===== src/rtl/set_bit_enumerator.sv =====
`default_nettype none
// ============================================================================
//  Module   : set_bit_enumerator
//  Purpose  : Accepts an N-bit word and emits its set bits one per beat as a
//             one-hot mask plus binary index. The order is MSB-first or
//             LSB-first and is chosen per word. Valid/ready handshakes are
//             used on both the input and output sides.
//  Ports    : clk, rst_n (async, active-low)
//             in_valid/in_ready/in_data/in_dir : word input (dir 1 = LSB-first)
//             abort                            : drop the current word
//             out_valid/out_ready              : beat handshake
//             out_mask/out_idx/out_seq         : bit, position, beat ordinal
//             out_last/out_empty               : final beat / all-zero word
//  Revision : 1.0 - initial release
// ============================================================================
module set_bit_enumerator #(
  parameter  int N  = 32,
  localparam int IW = $clog2(N)
) (
  input  logic          clk,
  input  logic          rst_n,
  input  logic          in_valid,
  output logic          in_ready,
  input  logic [N-1:0]  in_data,
  input  logic          in_dir,
  input  logic          abort,
  output logic          out_valid,
  input  logic          out_ready,
  output logic [N-1:0]  out_mask,
  output logic [IW-1:0] out_idx,
  output logic [IW-1:0] out_seq,
  output logic          out_last,
  output logic          out_empty
);

  localparam logic [N-1:0]  C_ONE_N  = {{(N-1){1'b0}}, 1'b1};
  localparam logic [IW-1:0] C_ONE_IW = {{(IW-1){1'b0}}, 1'b1};

  typedef enum logic [0:0] {
    ST_IDLE = 1'b0,
    ST_EMIT = 1'b1
  } state_t;

  state_t        r_state;
  state_t        w_state_nxt;

  logic [N-1:0]  r_res;     // bits of the current word not yet emitted
  logic          r_dir;
  logic [IW-1:0] r_seq;
  logic          r_zero;

  logic [N-1:0]  w_smear;
  logic [N-1:0]  w_mask_msb;
  logic [N-1:0]  w_mask_lsb;
  logic [N-1:0]  w_mask;
  logic [IW-1:0] w_idx;
  logic          w_last;
  logic          w_accept;
  logic          w_load;

  // Beat selection from the residual word.
  always_comb begin
    // The smear fills every bit below the highest set bit, so the edge of the
    // smeared word isolates the MSB. IW stages also cover non-power-of-2 N.
    w_smear = r_res;
    for (int k = 0; k < IW; k++) begin
      w_smear = w_smear | (w_smear >> (1 << k));
    end
    w_mask_msb = w_smear & ~(w_smear >> 1);
    w_mask_lsb = r_res & (~r_res + C_ONE_N);
    w_mask     = r_dir ? w_mask_lsb : w_mask_msb;

    // The mask is one-hot (or zero), so OR-ing the indices acts as an encoder.
    w_idx = '0;
    for (int i = 0; i < N; i++) begin
      if (w_mask[i]) begin
        w_idx = w_idx | IW'(i);
      end
    end

    // An all-zero word has an empty residual, so its single beat is last.
    w_last = ((r_res & ~w_mask) == '0);
  end

  // Next-state logic and handshake outputs.
  always_comb begin
    w_state_nxt = r_state;
    out_valid   = (r_state == ST_EMIT);
    w_accept    = out_valid & out_ready;
    // The ready path is combinational through out_ready. This allows a new
    // word to load on the same edge that retires the previous last beat.
    in_ready    = ((r_state == ST_IDLE) | (w_accept & w_last)) & ~abort;
    w_load      = in_valid & in_ready;

    case (r_state)
      ST_IDLE: begin
        if (w_load) begin
          w_state_nxt = ST_EMIT;
        end
      end
      ST_EMIT: begin
        if (abort) begin
          w_state_nxt = ST_IDLE;
        end else if (w_accept & w_last) begin
          w_state_nxt = w_load ? ST_EMIT : ST_IDLE;
        end
      end
      default: w_state_nxt = ST_IDLE;
    endcase

    out_mask  = out_valid ? w_mask : '0;
    out_idx   = out_valid ? w_idx : '0;
    out_seq   = out_valid ? r_seq : '0;
    out_last  = out_valid & w_last;
    out_empty = out_valid & r_zero;
  end

  always_ff @(posedge clk or negedge rst_n) begin
    if (!rst_n) begin
      r_state <= ST_IDLE;
    end else begin
      r_state <= w_state_nxt;
    end
  end

  always_ff @(posedge clk or negedge rst_n) begin
    if (!rst_n) begin
      r_res  <= '0;
      r_dir  <= 1'b0;
      r_seq  <= '0;
      r_zero <= 1'b0;
    end else if (abort) begin
      r_res  <= '0;
      r_seq  <= '0;
      r_zero <= 1'b0;
    end else if (w_load) begin
      r_res  <= in_data;
      r_dir  <= in_dir;
      r_seq  <= '0;
      r_zero <= (in_data == '0);
    end else if (w_accept) begin
      r_res  <= r_res & ~w_mask;
      r_seq  <= r_seq + C_ONE_IW;
    end
  end

endmodule
`default_nettype wire


===== config.mk =====
export PLATFORM = ihp-sg13g2
export DESIGN_NAME = set_bit_enumerator
export DESIGN_NICKNAME = d
export VERILOG_FILES = /design/src/rtl/set_bit_enumerator.sv
export SDC_FILE = /design/constraint.sdc
export NUM_CORES = 1
export LEC_CHECK = 0
export ABC_AREA = 0
export BUFFER_PORTS_ARGS = -buffer_cell sg13g2_buf_4
export CORE_UTILIZATION = 54
export CTS_CLUSTER_DIAMETER = 60
export DETAILED_ROUTE_END_ITERATION = 12
export PLACE_DENSITY = 0.82
export SKIP_LAST_GASP = 1
export SLEW_MARGIN = 40
export SYNTH_ARGS = -nofsm -noshare
export SYNTH_HDL_FRONTEND = slang
export SYNTH_SLANG_ARGS = --single-unit

===== constraint.sdc =====
create_clock -name clk -period 2.37 [get_ports clk]
set_input_delay 0.3555 -clock clk [delete_from_list [all_inputs] [get_ports clk]]
set_output_delay 0.3555 -clock clk [all_outputs]
set_load 0.02 [all_outputs]

# After elaboration in Yosys (flattened, before gate mapping)
# Cells that the tools add are included.
# classes
addsub	2
n_mux	47
bitwise_logic	20
n_reduce_logical	5
# op_table
operator	n
$mux 32	5
$mux 5	21
$and 32x32->32	3
$logic_not 32->1	2
$not 32->32	2
$add 32x1->32 const B	1
$mux 4	8
$not 31->32	1
$or 32x16->32	1
$or 32x24->32	1
$or 32x28->32	1
$or 32x30->32	1
$or 32x31->32	1
$mux 3	4
$and 1x1->1	6
$mux 1	6
$add 5x1->5 const B	1
$mux 2	2
$reduce_bool 3->1	1
$not 1->1	2
$pmux 1 s2	1
$reduce_and 2->1	1
$reduce_bool 2->1	1
$or 1x1->1	1
# totals
reg_bits	40
inputBits	38
output_inout_bits	46
word_cells	79

# Longest topological paths before layout
# depth
ltp_word	40
ltp_mapped	13
ltp_nobuf	9

# Worst setup path before layout
# OpenSTA, ideal clock, no wires.
# synth_path
path_kind	register to output
from	register r_res[16]
to	output out_last
arrival_ns	1.858
required_ns	2.014
setup_slack_ns	0.157
path_stages_with_launch	10
path_buffers	1
path_cell_list	dfrbpq_1 > buf_8 > nor4_2 > nand4_1 > nor4_2 > nand2b_1 > nand4_1 > or2_1 > or4_1 > nor4_1
# synth_between
elab_chain_len	12
elab_cells_between_ends	15
classes_between	add/sub (1); mux (1); bitwise (12); reduce/logical (1)
# synth_lines
element	line	rtl
start: declaration	47	logic [N-1:0] r_res;
start signal: assignment	137	r_res <= in_data;
start signal: assignment	142	r_res <= r_res & ~w_mask;
parallel branches: the longest is 9 deep, another holds $add 32x1->32	-	
$and 32x32->32 (*)	82	w_last = ((r_res & ~w_mask) == '0);
$logic_not 32->1 (*)	82	
$and 1x1->1 (*)	114	out_last = out_valid & w_last;
end: declaration	32	output logic out_last,
# Mark *: on every way between the ends.

# Final worst setup path
# layout_path
from	register r_res[17]
to	output in_ready
# layout_between
elab_chain_len	14
elab_cells_between_ends	17
classes_between	add/sub (1); mux (1); bitwise (14); reduce/logical (1)
# layout_lines
element	line	rtl
parallel branches: the longest is 9 deep, another holds $add 32x1->32	-	
$and 32x32->32 (*)	82	
$logic_not 32->1 (*)	82	
$and 1x1->1 (*)	92	in_ready = ((r_state == ST_IDLE) | (w_accept & w_last)) & ~abort;
$or 1x1->1 (*)	92	
$and 1x1->1 (*)	92	
end: declaration	23	output logic in_ready,
# Marked as above.

==> reports/results.txt <==
CP most frequent cell: buf_2
Layout cell share with drive strength beyond 1: 26.8%
WL Metal3: 12.1 mm
DIE AREA: 0.0239 mm2
CTS root buf: buf_4
Max stage delay on crit path: 250 ps
CTS tree: done
Drt first pass iters: 5
CP Launch Type: register
Gpl congestion: 0.642
Core area: 0.0139 mm2
Tap Cells: 0
Via count: 7064
First-pass GRT wire length: 41.8 mm
Antenna diode count: 0
Num CTS Buffers: 9
Routed length on Metal2: 12.1 mm
Metal4 Routed Length: 7.33 mm
Max_cap viols: 0
HP Start: in_data[18]
Seq/Total Area, Yosys: 25.4%
#FFs+latches synth: 40
CP Max Fanout: 4
Avg WL per Cell: 36.9 um
Most common cell after layout, fill and taps aside: buf_1
HPWL after DPL: 20.8 mm
Post-synth net total: 671
Leakage power: 296 nW
Deepest clock path buffer count: 2
RSZ-0062 raised after global routing: yes
Fmax: 0.356 GHz
Synthesis Warnings: 1
Routed Antenna Nets: 0
Worst Reg-to-Reg Cells: 17
Initial antenna violation count: 0
Layout net count: 933
# DRC: 0
CP required: 2010 ps
Power, Total: 2.60 mW
Power per cell area: 240 mW/mm2
Most frequent cells in the layout: buf_1, buf_4, inv_1, nor2_1, nand4_1
Cell variety after synth: 33
Share of the synthesized area in the top cell type: 25.4%
Initial core utilization: 55.4%
DRT Wirelength: 33.0 mm
Rows: 31
Vias/cell: 7.91
Total track usage: 15.6%
Io pins: 84
Min cycle time layout: 2810 ps
Hold Vio Cnt, Final: 0
Design area: 0.0108 mm2
Final setup margin: -439 ps
Worst min path class: primary input to register
Worst r2r src: r_res[17]$_DFFE_PN0P_
Die Y: 155 um
Crit path arrival time: 2450 ps
Avg Synthesized Cell Area: 12.2 um2
Drt first-iter violations: 1190
Tcrit/Tclk final: 119%
Worst Hold Depth: 3
Failing checks: negative setup slack
Worst R2R End: r_res[11]$_DFFE_PN0P_
Clock sink total: 40
H-tree depth: 3
Final setup violation count: 47
Yosys top cell by area: dfrbpq_1
Synth area leaders: dfrbpq_1, nand4_1, and2_1, o21ai_1, nor2_1
Flop-to-flop setup slack: -420 ps
Area of placed instances: 0.00920 mm2
Max-fanout violation count: 0
Clk_skew: 8.38 ps
Slew HR: 86.9%
Status: finished with violations
Hold EP: r_res[18]$_DFFE_PN0P_
Crit-path cells: buf_2, nor4_2, buf_2, buf_8, and2_2, nand4_1, a22oi_1, nand4_1, nor4_2, buf_2, a21o_2, and2_2, buf_8
Post-synthesis to final-layout area growth: 40.0%
Worst-Margin Slew: 329 ps
Cell area after synthesis: 0.00772 mm2
Pins Over Slew Limit: 0
Top layer in use: Metal5
Worst skew pair latency: 240 ps
Input/output buffers: 83
Total grt overflow: 0
Maximum VDD drop: 3880 uV
Reg clk slew, reported paths: 50 ps
Number of global-route vias before repair: 6006
Max stage delay cell, worst path: nand4_1
Cell count after synthesis: 633
CP Class: register to output port
Die span in x: 155 um
CP Capture Type: output port
Largest net degree at the start of global routing: 9
-- flip-flops by register name, indices dropped and copies added (netlist names) --
name,count
out_valid,1
r_dir,1
r_res,32
r_seq,5
r_zero,1
-- kinds of logic (layout without fill, tap and decap cells) --
group,after synthesis,count (layout),share of synthesized area (%)
buffers and inverters,111,371,11.5
DFF,40,40,25.4
and+or+nand+nor,374,374,47.9
muxes,14,14,3.29
AOI/OAI and AO/OA,91,91,11.4
xor gates and xnor gates,3,3,0.564
-- layout make-up --
| class | instances | area, um2 |
|---|---|---|
| multi-input cells | 482 | 5180 |
| repair buffers | 314 | 3250 |
| fillers | 534 | 3140 |
| flip-flops and latches | 40 | 1990 |
| inverters | 48 | 261 |
| clock buffers | 9 | 131 |
-- worst max-delay path, delay by kind of cell (launching register included) --
kind	cells	cell delay, ps
flip-flops	1	220
AND/OR/NAND/NOR	6	1070
buffers and inverters	5	600
AO/OA/AOI/OAI	2	330
-- repair_timing --
action	in CTS	in global routing
pin swaps	35	49
gates resized for setup	48	67
endpoints found under the hold margin	0	0
setup buffers	71	54
endpoints found under the setup margin	42	40
hold buffers	0	0
-- worst max path at each step --
stage,startpoint,cells past startpoint,endpoint
after floorplan,r_res[16]$_DFFE_PN0P_,9,out_last
after global placement,r_res[14]$_DFFE_PN0P_,9,out_last
after detailed placement,r_res[16]$_DFFE_PN0P_,13,r_res[20]$_DFFE_PN0P_
after CTS,r_res[19]$_DFFE_PN0P_,11,in_ready
after global routing,r_res[19]$_DFFE_PN0P_,13,in_ready
final,r_res[17]$_DFFE_PN0P_,13,in_ready
-- routing by layer --
layer	global-route usage, %	vias up
Metal5	0.656	-
Metal4	4.43	224
Metal3	23.1	1037
Metal2	36.2	3030
Metal1	-	2773
-- power by group --
part / internal, mW / switching [mW] / total (mW)
Clock: 0.140 / 0.174 / 0.314
Combinational: 0.532 / 0.734 / 1.27
Sequential: 0.968 / 0.0493 / 1.02
-- Yosys cell counts --
master    number
nor4_1        32
a21o_2         1
nand3b_1       7
nand4_1       47
mux2_1        14
nor4_2        14
o21ai_1       46
and4_1         8
nor2_1        54
buf_16         1
dfrbpq_1      40
xnor2_1        2
a221oi_1       1
and2_1        47
and3_1        10
a21oi_1       27
buf_2         17
nand2b_1      17
buf_4          5
or3_1          6
buf_1         36
nor2_2         4
inv_1         48
or4_1          7
nor2b_1        8
a21o_1         7
nand3_1       32
or2_1         10
nand2_1       50
xor2_1         1
buf_8          4
a22oi_1        9
nor3_1        21
-- per-stage QoR --
step                      utilization (%)  instances  worst slack (ps)  setup TNS [ps]  hold WS, ps
after floorplan                         -        633               157               0          271
after global placement               65.9        767             -67.2            -574          299
after detailed placement             65.9        767             -41.8            -249          296
after CTS                            72.2        844             -28.8           -28.8          289
after global routing                 77.5        893              -472          -11560          277
final                                77.5        893              -439          -10660          298
No activity file was read; power rests on OpenSTA's default activity.
